### src/rtl/mips_ctrl_pkg.sv
// Shared types and encodings for the multi-cycle MIPS main controller.
package mips_ctrl_pkg;

  typedef enum logic [3:0] {
    FETCH, DECODE, MEMADR, MEMREAD, MEMWB, MEMWRITE,
    EXECUTE, ALUWB, BRANCH, ADDIEX, ADDIWB, JUMP
  } state_t;

  localparam logic [5:0] OP_RTYPE = 6'b000000;
  localparam logic [5:0] OP_LW    = 6'b100011;
  localparam logic [5:0] OP_SW    = 6'b101011;
  localparam logic [5:0] OP_BEQ   = 6'b000100;
  localparam logic [5:0] OP_BNE   = 6'b000101;
  localparam logic [5:0] OP_ADDI  = 6'b001000;
  localparam logic [5:0] OP_J     = 6'b000010;

  localparam logic [5:0] FN_ADD = 6'b100000;
  localparam logic [5:0] FN_SUB = 6'b100010;
  localparam logic [5:0] FN_AND = 6'b100100;
  localparam logic [5:0] FN_OR  = 6'b100101;
  localparam logic [5:0] FN_SLT = 6'b101010;

  localparam logic [2:0] ALU_ADD = 3'b010;
  localparam logic [2:0] ALU_SUB = 3'b110;
  localparam logic [2:0] ALU_AND = 3'b000;
  localparam logic [2:0] ALU_OR  = 3'b001;
  localparam logic [2:0] ALU_SLT = 3'b111;

  localparam logic [1:0] SRCB_B       = 2'b00;
  localparam logic [1:0] SRCB_FOUR    = 2'b01;
  localparam logic [1:0] SRCB_IMM     = 2'b10;
  localparam logic [1:0] SRCB_IMM_SH2 = 2'b11;

  localparam logic [1:0] PC_ALURESULT = 2'b00;
  localparam logic [1:0] PC_ALUOUT    = 2'b01;
  localparam logic [1:0] PC_JUMP      = 2'b10;

  // States that sit on the memory handshake and are covered by the watchdog
  function automatic logic is_mem_wait(state_t s);
    return (s == FETCH) || (s == MEMREAD) || (s == MEMWRITE);
  endfunction

endpackage

### src/rtl/mips_multicycle_ctrl_if.sv
// Instruction-field, status and control bundle between the controller and the datapath.
interface mips_multicycle_ctrl_if;

  logic [5:0] Opcode;
  logic [5:0] Funct;
  logic       Zero;
  logic       MemReady;

  logic       MemWrite;
  logic       IorD;
  logic       IRWrite;
  logic       RegDst;
  logic       MemtoReg;
  logic       RegWrite;
  logic       ALUSrcA;
  logic [1:0] ALUSrcB;
  logic [2:0] ALUControl;
  logic [1:0] PCSrc;
  logic       PCEn;
  logic       Illegal;
  logic       MemTimeout;

  modport master (
    input  Opcode, Funct, Zero, MemReady,
    output MemWrite, IorD, IRWrite, RegDst, MemtoReg, RegWrite, ALUSrcA,
           ALUSrcB, ALUControl, PCSrc, PCEn, Illegal, MemTimeout
  );

  modport slave (
    output Opcode, Funct, Zero, MemReady,
    input  MemWrite, IorD, IRWrite, RegDst, MemtoReg, RegWrite, ALUSrcA,
           ALUSrcB, ALUControl, PCSrc, PCEn, Illegal, MemTimeout
  );

endinterface

### src/rtl/mips_alu_decoder.sv
// R-type Funct field to ALUControl code, flagging functs the ALU does not implement.
module mips_alu_decoder
  import mips_ctrl_pkg::*;
(
  input  logic [5:0] funct,
  output logic [2:0] alu_control,
  output logic       funct_illegal
);

  always_comb begin
    alu_control   = ALU_ADD;
    funct_illegal = 1'b0;
    case (funct)
      FN_ADD:  alu_control = ALU_ADD;
      FN_SUB:  alu_control = ALU_SUB;
      FN_AND:  alu_control = ALU_AND;
      FN_OR:   alu_control = ALU_OR;
      FN_SLT:  alu_control = ALU_SLT;
      default: funct_illegal = 1'b1;
    endcase
  end

endmodule

### src/rtl/mips_multicycle_ctrl.sv
// Main control FSM of the multi-cycle MIPS core with a memory-handshake watchdog.
// Define MIPS_CTRL_BNE_EN to add bne (opcode 000101) through the BRANCH state.
module mips_multicycle_ctrl
  import mips_ctrl_pkg::*;
#(
  parameter int unsigned TIMEOUT_CYCLES = 255
) (
  input  logic                   clk,
  input  logic                   reset,
  mips_multicycle_ctrl_if.master bus
);

  localparam int unsigned CNT_W = $clog2(TIMEOUT_CYCLES + 1);
  localparam logic [CNT_W-1:0] CNT_LAST = CNT_W'(TIMEOUT_CYCLES - 1);

  state_t           state_q, state_d;
  logic [CNT_W-1:0] cnt_q, cnt_d;
  logic [2:0]       alu_ctrl_q, alu_ctrl_d;
  logic [2:0]       dec_alu;
  logic             dec_illegal;
  logic             op_illegal;
  logic             mem_wait;
  logic             timeout;
  logic             branch_taken;

  mips_alu_decoder u_alu_dec (
    .funct         (bus.Funct),
    .alu_control   (dec_alu),
    .funct_illegal (dec_illegal)
  );

  assign mem_wait = is_mem_wait(state_q) && !bus.MemReady;
  assign timeout  = mem_wait && (cnt_q == CNT_LAST);

`ifdef MIPS_CTRL_BNE_EN
  logic bne_q, bne_d;

  assign branch_taken = bne_q ? !bus.Zero : bus.Zero;

  always_ff @(posedge clk) begin
    if (reset) bne_q <= 1'b0;
    else       bne_q <= bne_d;
  end
`else
  assign branch_taken = bus.Zero;
`endif

  always_comb begin
    state_d    = state_q;
    cnt_d      = '0;
    alu_ctrl_d = alu_ctrl_q;
    op_illegal = 1'b0;
`ifdef MIPS_CTRL_BNE_EN
    bne_d      = bne_q;
`endif
    if (mem_wait && !timeout) cnt_d = cnt_q + CNT_W'(1);

    case (state_q)
      FETCH:    if (bus.MemReady) state_d = DECODE;
      DECODE: begin
`ifdef MIPS_CTRL_BNE_EN
        bne_d = (bus.Opcode == OP_BNE);
`endif
        case (bus.Opcode)
          OP_LW, OP_SW: state_d = MEMADR;
          OP_RTYPE:     state_d = EXECUTE;
          OP_BEQ:       state_d = BRANCH;
`ifdef MIPS_CTRL_BNE_EN
          OP_BNE:       state_d = BRANCH;
`endif
          OP_ADDI:      state_d = ADDIEX;
          OP_J:         state_d = JUMP;
          default: begin
            state_d    = FETCH;
            op_illegal = 1'b1;
          end
        endcase
      end
      MEMADR:   state_d = (bus.Opcode == OP_SW) ? MEMWRITE : MEMREAD;
      MEMREAD:  if (bus.MemReady) state_d = MEMWB;
      MEMWRITE: if (bus.MemReady) state_d = FETCH;
      EXECUTE: begin
        alu_ctrl_d = dec_alu;
        state_d    = dec_illegal ? FETCH : ALUWB;
      end
      ADDIEX:   state_d = ADDIWB;
      default:  state_d = FETCH;
    endcase

    // An expired watchdog abandons the access; a same-cycle MemReady never reaches here
    if (timeout) state_d = FETCH;
  end

  always_ff @(posedge clk) begin
    if (reset) begin
      state_q    <= FETCH;
      cnt_q      <= '0;
      alu_ctrl_q <= ALU_ADD;
    end else begin
      state_q    <= state_d;
      cnt_q      <= cnt_d;
      alu_ctrl_q <= alu_ctrl_d;
    end
  end

  always_comb begin
    bus.MemWrite   = 1'b0;
    bus.IorD       = 1'b0;
    bus.IRWrite    = 1'b0;
    bus.RegDst     = 1'b0;
    bus.MemtoReg   = 1'b0;
    bus.RegWrite   = 1'b0;
    bus.ALUSrcA    = 1'b0;
    bus.ALUSrcB    = SRCB_B;
    bus.ALUControl = ALU_ADD;
    bus.PCSrc      = PC_ALURESULT;
    bus.PCEn       = 1'b0;
    bus.Illegal    = 1'b0;
    bus.MemTimeout = 1'b0;

    // Reset parks the datapath muxes on their FETCH setting with every strobe low
    if (reset) begin
      bus.ALUSrcB = SRCB_FOUR;
    end else begin
      bus.MemTimeout = timeout;
      case (state_q)
        FETCH: begin
          bus.ALUSrcB = SRCB_FOUR;
          bus.IRWrite = bus.MemReady;
          bus.PCEn    = bus.MemReady;
        end
        DECODE: begin
          bus.ALUSrcB = SRCB_IMM_SH2;
          bus.Illegal = op_illegal;
        end
        MEMADR: begin
          bus.ALUSrcA = 1'b1;
          bus.ALUSrcB = SRCB_IMM;
        end
        MEMREAD: bus.IorD = 1'b1;
        MEMWB: begin
          bus.MemtoReg = 1'b1;
          bus.RegWrite = 1'b1;
        end
        MEMWRITE: begin
          bus.IorD     = 1'b1;
          bus.MemWrite = !timeout;
        end
        EXECUTE: begin
          bus.ALUSrcA    = 1'b1;
          bus.ALUControl = dec_alu;
          bus.Illegal    = dec_illegal;
        end
        ALUWB: begin
          bus.RegDst     = 1'b1;
          bus.RegWrite   = 1'b1;
          bus.ALUControl = alu_ctrl_q;
        end
        BRANCH: begin
          bus.ALUSrcA    = 1'b1;
          bus.ALUControl = ALU_SUB;
          bus.PCSrc      = PC_ALUOUT;
          bus.PCEn       = branch_taken;
        end
        ADDIEX: begin
          bus.ALUSrcA = 1'b1;
          bus.ALUSrcB = SRCB_IMM;
        end
        ADDIWB:  bus.RegWrite = 1'b1;
        JUMP: begin
          bus.PCSrc = PC_JUMP;
          bus.PCEn  = 1'b1;
        end
        default: ;
      endcase
    end
  end

endmodule

### src/flat_wrapper.sv
// flat-port wrapper written by rule: the top's interface ports become plain ports
module mips_multicycle_ctrl_flat import mips_ctrl_pkg::*;
#(
  parameter int unsigned TIMEOUT_CYCLES = 255
)
  (clk, reset, bus_Opcode, bus_Funct, bus_Zero, bus_MemReady, bus_MemWrite, bus_IorD, bus_IRWrite, bus_RegDst, bus_MemtoReg, bus_RegWrite, bus_ALUSrcA, bus_ALUSrcB, bus_ALUControl, bus_PCSrc, bus_PCEn, bus_Illegal, bus_MemTimeout);
  mips_multicycle_ctrl_if bus_i ();
  input  logic clk;
  input  logic reset;
  input wire logic [$bits(bus_i.Opcode)-1:0] bus_Opcode;
  input wire logic [$bits(bus_i.Funct)-1:0] bus_Funct;
  input wire logic [$bits(bus_i.Zero)-1:0] bus_Zero;
  input wire logic [$bits(bus_i.MemReady)-1:0] bus_MemReady;
  output wire logic [$bits(bus_i.MemWrite)-1:0] bus_MemWrite;
  output wire logic [$bits(bus_i.IorD)-1:0] bus_IorD;
  output wire logic [$bits(bus_i.IRWrite)-1:0] bus_IRWrite;
  output wire logic [$bits(bus_i.RegDst)-1:0] bus_RegDst;
  output wire logic [$bits(bus_i.MemtoReg)-1:0] bus_MemtoReg;
  output wire logic [$bits(bus_i.RegWrite)-1:0] bus_RegWrite;
  output wire logic [$bits(bus_i.ALUSrcA)-1:0] bus_ALUSrcA;
  output wire logic [$bits(bus_i.ALUSrcB)-1:0] bus_ALUSrcB;
  output wire logic [$bits(bus_i.ALUControl)-1:0] bus_ALUControl;
  output wire logic [$bits(bus_i.PCSrc)-1:0] bus_PCSrc;
  output wire logic [$bits(bus_i.PCEn)-1:0] bus_PCEn;
  output wire logic [$bits(bus_i.Illegal)-1:0] bus_Illegal;
  output wire logic [$bits(bus_i.MemTimeout)-1:0] bus_MemTimeout;
  assign bus_i.Opcode = bus_Opcode;
  assign bus_i.Funct = bus_Funct;
  assign bus_i.Zero = bus_Zero;
  assign bus_i.MemReady = bus_MemReady;
  assign bus_MemWrite = bus_i.MemWrite;
  assign bus_IorD = bus_i.IorD;
  assign bus_IRWrite = bus_i.IRWrite;
  assign bus_RegDst = bus_i.RegDst;
  assign bus_MemtoReg = bus_i.MemtoReg;
  assign bus_RegWrite = bus_i.RegWrite;
  assign bus_ALUSrcA = bus_i.ALUSrcA;
  assign bus_ALUSrcB = bus_i.ALUSrcB;
  assign bus_ALUControl = bus_i.ALUControl;
  assign bus_PCSrc = bus_i.PCSrc;
  assign bus_PCEn = bus_i.PCEn;
  assign bus_Illegal = bus_i.Illegal;
  assign bus_MemTimeout = bus_i.MemTimeout;
  mips_multicycle_ctrl #(.TIMEOUT_CYCLES(TIMEOUT_CYCLES)) u_core (.clk(clk), .reset(reset), .bus(bus_i));
endmodule
### config.mk
export PLATFORM = asap7
export DESIGN_NAME = mips_multicycle_ctrl_flat
export DESIGN_NICKNAME = d
export VERILOG_FILES = /design/src/rtl/mips_ctrl_pkg.sv /design/src/rtl/mips_multicycle_ctrl_if.sv /design/src/rtl/mips_alu_decoder.sv /design/src/rtl/mips_multicycle_ctrl.sv /design/src/flat_wrapper.sv
export SDC_FILE = /design/constraint.sdc
export NUM_CORES = 1
export LEC_CHECK = 0
export BUFFER_PORTS_ARGS = -buffer_cell BUFx2_ASAP7_75t_R
export CELL_PAD_IN_SITES_DETAIL_PLACEMENT = 1
export CELL_PAD_IN_SITES_GLOBAL_PLACEMENT = 1
export CORE_MARGIN = 1
export CORE_UTILIZATION = 44
export CORNER = BC
export DETAILED_ROUTE_END_ITERATION = 8
export PLACE_DENSITY_LB_ADDON = 0.1
export SLEW_MARGIN = 10
export SYNTH_ARGS = -nofsm -noshare
export SYNTH_HDL_FRONTEND = slang
export SYNTH_HIERARCHICAL = 1
export SYNTH_MINIMUM_KEEP_SIZE = 0
export SYNTH_SLANG_ARGS = --single-unit
### constraint.sdc
# times in ps, capacitances in fF
create_clock -name clk -period 360 [get_ports clk]
set_input_delay 54 -clock clk [delete_from_list [all_inputs] [get_ports clk]]
set_output_delay 54 -clock clk [all_outputs]
set_load 0.5 [all_outputs]
==> impl_results.md, run 1 <==
- Relative slew slack: 0.734
- Largest net degree at the start of global routing: 15
- Netlist cell types: 35
- Min Clock Period, post-route: 294 ps
- Num rows: 23
- Ys Warns: 34
- Setup WS post-layout: 66.1 ps
- Filler Cells Inserted: 326
- CP max stage cell: DFFHQNx1
- Mapped Area: 18.3 sq um
- Hold WC Path Type: primary input to flip-flop
- Starting DRT DRC Count: 6
- Drt total wl: 417 um
- FMAX: 3400 MHz
- Placer Congestion: 0.488
- Critical path cell sequence: INVx1, OR5x1, AND2x4, OA21x2, AND4x1, BUFx2
- Synthesis-to-finish area growth: 19.7%
- Total track usage: 0.0740
- Grt ovf: 0
- Core area: 39.6 sq um
- Slew @ Worst Pin: 85.2 ps
- I/O Buffers: 32
- CTS tree: done
- CTS Hold Bufs: 0
- Largest cells by area after synthesis: DFFHQNx1 (24%), NAND2x1 (7.7%), OR4x1 (7.3%)
- Register bit total from synthesis: 15
- Number of global-route vias before repair: 1,518
- Crit path max fanout: 12
- Pre-CTS setup slack: 103 ps
- Hold Vio Cnt, Final: 0
- Final TNS setup: 0 ps
- P_leak: 14.2 nW
- Max cap viols: 0
- Yosys top cell by area: DFFHQNx1
- M4 wire len: 26 um
- Resize count post-CTS: 0
- Crit-path max cell delay: 66 ps
- Die Y: 8.44 um
- Pwr/cell area: 11,000 mW/mm^2
- CTS Root Cell: BUFx2
- Setup-failing EPs final: 0
- CTS sink count: 15
- Clk buf depth: 2
- Fin. max-slew vios: 0
- Type of the worst setup path: flip-flop to primary output
- Initial Util: 0.462
- Post-CTS Setup Repair Bufs: 0
- Clk slew on worst S/H paths: 20 ps
- Commonest non-fill, non-tap cell in the layout: BUFx2
- Antenna Violating Nets Remaining: 0
- Top-level I/O count: 33
- Seq/Total Area, Yosys: 0.239
- CTS H-tree depth: 1
- Nets: 208
- M2 WL: 157 um
- Core Util, Final: 0.553
- Clock Skews: 2.83 ps
- Status: completed
- CTS buffer count: 3
- 1st-pass router iterations: 2
- Clock Latency Late Sink: 32 ps
- Vias per cell: 6.56
- Post-Syn Area per Cell: 0.113 sq um
- DR vias: 1,555
- Share of cells above drive strength 1: 0.403
- Final worst path period share: 0.816
- Syn Nets: 177
- Most frequent cells in the layout: BUFx2 (35), NAND2x1 (16), INVx1 (15), DFFHQNx1 (15), OR4x1 (13)
- WP data arrival: 240 ps
- Crit. End Element: primary output
- Mapped Cells: 161
- CP Launch Type: flip-flop
- # DRC: 0
- Die W: 8.44 um
- Critical Path RT: 306 ps
- Full die area: 71.3 sq um
- DP Wirelength: 343 um
- Register-to-register path setup slack: 136 ps
- RSZ-0062 raised after global routing: false
- Antenna diodes: 0
- First-pass GRT wire length: 672 um
- Worst VDD drop: 2.87 mV
- DR WL/cell: 1.76 um
- M3 routed WL: 212 um
- Top cell type's share of synthesized area: 0.239
[cells in the mapped netlist, drive strengths merged]
master	number
AND2	12
AND3	16
AND4	6
AND5	1
AO21	5
AO22	2
AO32	1
AOI21	3
BUF	6
DFFHQN	15
INV	19
NAND2	16
NAND3	1
NOR2	8
NOR3	1
OA21	3
OA211	4
OA222	1
OAI21	2
OR2	4
OR3	13
OR4	13
OR5	3
XNOR2	1
XOR2	5
[registers in the layout (all words and copies together), names as in the netlist]
signal and flops:
u_core/alu_ctrl_q 3, u_core/state_q 4, u_core/cnt_q 8
[per-stage QoR]
step | total power, W | std cells | hold slack (ps) | area, sq um
floorplan | 0.000173 | 161 | 46.7 | 18.3
global placement | 0.000191 | 233 | 47.8 | 21.4
detailed placement | 0.000192 | 233 | 48.2 | 21.4
CTS | 0.000242 | 237 | 43.7 | 21.9
global route | 0.000248 | 237 | 43.5 | 21.9
finish | 0.000241 | 237 | 44.1 | 21.9
[cell type report]
type / count / area [sq um] / share of cell area
multi-input cells: 121 / 12.5 / 0.570
flip-flops and latches: 15 / 4.37 / 0.200
repair buffers: 32 / 2.33 / 0.107
well taps: 46 / 1.34 / 0.0613
inverters: 19 / 0.904 / 0.0413
clock buffers: 4 / 0.452 / 0.0207
[power by group]
part	switching, W	internal (W)
Combinational	0.0000486	0.0000521
Sequential	0.0000171	0.0000715
Clock	0.0000215	0.0000299
[critical path, delay by kind of cell (launching register included)]
family | cells | cell delay (ps)
simple gates | 3 | 77
flops | 1 | 66
buf+inv | 2 | 42
compound gates | 1 | 21
[worst paths after layout]
| check | from | end | cells after the start |
|---|---|---|---|
| hold / removal | reset | u_core/alu_ctrl_q[1]$_SDFFE_PP1P_ | 2 |
| setup reg to reg | u_core/state_q[0]$_SDFFE_PP0P_ | u_core/state_q[1]$_SDFFE_PP0P_ | 5 |
| setup / recovery | u_core/state_q[3]$_SDFFE_PP0P_ | bus_MemWrite | 6 |
| hold reg to reg | u_core/cnt_q[6]$_SDFF_PP0_ | u_core/cnt_q[6]$_SDFF_PP0_ | 2 |
[logic make-up (layout without fill, tap and decap cells)]
kind of cell	Yosys count	after routing	share of synthesized area
compound gates	21	21	0.129
xor+xnor	6	6	0.0535
buf+inv	25	55	0.0782
flops	15	15	0.239
simple gates	94	94	0.500
[per-layer routing]
metal	track usage	share of wire
M7	0	0
M3	0.157	0.51
M5	0.0277	0.048
M4	0.0150	0.062
M6	0	0
M2	0.158	0.38
Note: power is estimated with default switching activity, not from simulation.
==> run 2, diff against run 1 <==
--- a/config.mk
+++ b/config.mk
@@ -9,7 +9,7 @@
 export CELL_PAD_IN_SITES_DETAIL_PLACEMENT = 1
 export CELL_PAD_IN_SITES_GLOBAL_PLACEMENT = 1
 export CORE_MARGIN = 1
-export CORE_UTILIZATION = 44
+export CORE_UTILIZATION = 41
 export CORNER = BC
 export DETAILED_ROUTE_END_ITERATION = 8
 export PLACE_DENSITY_LB_ADDON = 0.1
==> constraint.sdc (replaced) <==
# times in ps, capacitances in fF
create_clock -name clk -period 292 [get_ports clk]
set_input_delay 43.8 -clock clk [delete_from_list [all_inputs] [get_ports clk]]
set_output_delay 43.8 -clock clk [all_outputs]
set_load 0.5 [all_outputs]
==> run 2 against run 1 <==
  * Sequential power grew 15%
  * Non-clock buffer count up 3
  * Register-to-register slack worse by 65 ps
  * Setup slack got worse by 50 ps
  * Utilization fell by 3.7 points
  * Largest power group unchanged
==> impl_results.md, run 2 (synthesis results as in run 1) <==
- Status: completed
- Psw: 0.000109 W (+25%)
- Number of global-route vias before repair: 1,548 (+2.0%)
- Worst VDD drop: 2.35 mV (-18%)
- DR WL/cell: 1.76 um (-0.19%)
- Synthesis-to-finish area growth: 21.5%
- Hold WC Path Type: primary input to flip-flop
- Antenna Violating Nets Remaining: 0 (unchanged)
- Setup-failing EPs final: 0 (unchanged)
- Crit path max fanout: 10 (-2)
- Worst hold path startpoint: reset
- Vias per cell: 6.67 (+1.6%)
- Pre-CTS setup slack: 55.1 ps (-47.9 ps)
- Starting DRT DRC Count: 12 (+6)
- Clk pwr share: 0.210 (-0.004)
- Drt total wl: 425 um (+1.9%)
- Clk buf depth: 2 (unchanged)
- Worst r2r src: u_core/state_q[0]$_SDFFE_PP0P_
- Non-filler cells, final: 242 (+2.1%)
- Top flop regs: u_core/cnt_q x8, u_core/state_q x4, u_core/alu_ctrl_q x3
- Largest net degree at the start of global routing: 12 (-3)
- Clk slew on worst S/H paths: 20 ps (about the same)
- Clock Latency Late Sink: 32 ps (about the same)
- Inst Count DP: 238 (+2.1%)
- Largest Register: u_core/cnt_q
- Clock Skews: 1.96 ps (-0.870 ps)
- Most frequent cells in the layout: BUFx2 (35), NAND2x1 (16), INVx1 (15), DFFHQNx1 (15), OR4x1 (13)
- Num rows: 24 (+4.3%)
- Final worst path period share: 0.946
- Seq pwr share: 0.339 (-0.029)
- Combinational Power Share: 0.451 (+0.033)
- CTS tree: done
- Setup WS post-layout: 15.9 ps (-50.2 ps)
- CTS Root Cell: BUFx2
- Nets: 211 (+1.4%)
- Top-level I/O count: 33 (unchanged)
- Minimum hold slack: 32.6 ps (-11.4 ps)
- Grt ovf: 0 (unchanged)
- CTS buffer count: 3 (unchanged)
- 1st-pass router iterations: 2 (unchanged)
- # DRC: 0 (unchanged)
- FMAX: 3620 MHz
- CP Launch Type: flip-flop
- Relative slew slack: 0.781 (+0.0469)
- Die W: 8.68 um (+2.7%)
- Slew @ Worst Pin: 70.2 ps (-15.0 ps)
- Share of cells above drive strength 1: 0.412 (+0.00923)
- Hold Vio Cnt, Final: 0 (unchanged)
- CTS Hold Bufs: 0 (unchanged)
- Crit. End Element: primary output
- Core area: 43.0 sq um (+8.8%)
- Internal cell power: 0.000192 W (+25%)
- Final TNS setup: 0 ps (unchanged)
- Max cap viols: 0 (unchanged)
- Placed Area: 21.7 sq um (+1.5%)
- Number of flip-flops in the largest register: 8 (unchanged)
- Min Clock Period, post-route: 276 ps
- Total track usage: 0.0683 (-0.00571)
- DR vias: 1,613 (+3.7%)
- Die Y: 8.68 um (+2.7%)
- Crit path launch: u_core/state_q[2]$_SDFFE_PP0P_
- Antenna diodes: 0 (unchanged)
- Pwr/cell area: 13,600 mW/mm^2 (+24%)
- Sw frac: 0.363 (+0.000368)
- First-pass GRT wire length: 681 um (+1.3%)
- DP Wirelength: 352 um (+2.8%)
- CTS sink count: 15 (unchanged)
- WP data arrival: 232 ps (-8 ps)
- Initial Util: 0.424 (-0.0372)
- Commonest non-fill, non-tap cell in the layout: BUFx2
- RSZ-0062 raised after global routing: false
- Critical Path RT: 248 ps (-58 ps)
- Placer Congestion: 0.514 (+5.2%)
- Fin. max-slew vios: 0 (unchanged)
- Post-CTS Setup Repair Bufs: 0 (unchanged)
- CTS H-tree depth: 1 (unchanged)
- Resize count post-CTS: 0 (unchanged)
- Full die area: 75.3 sq um (+5.6%)
- Type of the worst setup path: flip-flop to primary output
- I/O Buffers: 32 (unchanged)
- P_leak: 14.6 nW (+2.6%)
- Final instance area: 22.2 sq um (+1.5%)
==> run 2: changes by cell type in the layout (fill, tap and decap cells not counted), sizes merged <==
cell,previous run,this run
BUF,36,39
==> run 2: final timing paths <==
check,endpoint,slack [ps],cells after the start
hold / removal,u_core/alu_ctrl_q[1]$_SDFFE_PP1P_,33,2
setup / recovery,bus_MemWrite,16,6
hold reg to reg,u_core/cnt_q[6]$_SDFF_PP0_,49,2
setup reg to reg,u_core/state_q[1]$_SDFFE_PP0P_,71,6
==> run 2: power by group through the flow <==
stage               sequential [W]  combinational (W)  clock [W]
finish                    0.000102           0.000136  0.0000633
global route              0.000103           0.000141  0.0000658
CTS                       0.000102           0.000136  0.0000635
detailed placement        0.000106           0.000135          0
global placement          0.000105           0.000134          0
floorplan                0.0000987           0.000115          0
==> run 2: critical path, stage by stage (launching register included) <==
cell	delay [ps]
DFFHQNx1	68
INVx2	21
OR5x1	42
AND2x4	20
OA21x2	20
AND4x1	14
BUFx2	13
==> run 2: routing by layer <==
metal | vias up | track usage | wire length, um
M4 | 27 | 0.0200 | 32
M2 | 869 | 0.139 | 157
M7 | - | 0 | 0
M1 | 635 | - | -
M3 | 82 | 0.145 | 216
M5 | 0 | 0.0260 | 19
M6 | 0 | 0 | 0
==> run 2: cell type report <==
type	count	area, sq um
clock buffers	4	0.452
fillers	343	20.8
inverters	19	0.904
multi-input cells	121	12.5
flip-flops and latches	15	4.37
well taps	48	1.40
repair buffers	35	2.60
==> run 2: stage by stage <==
step / utilization / total power (W)
after detailed placement: 0.505 / 0.000241
after CTS: 0.516 / 0.000302
after global routing: 0.516 / 0.000310
final: 0.516 / 0.000302
after floorplan: - / 0.000214
after global placement: 0.505 / 0.000239
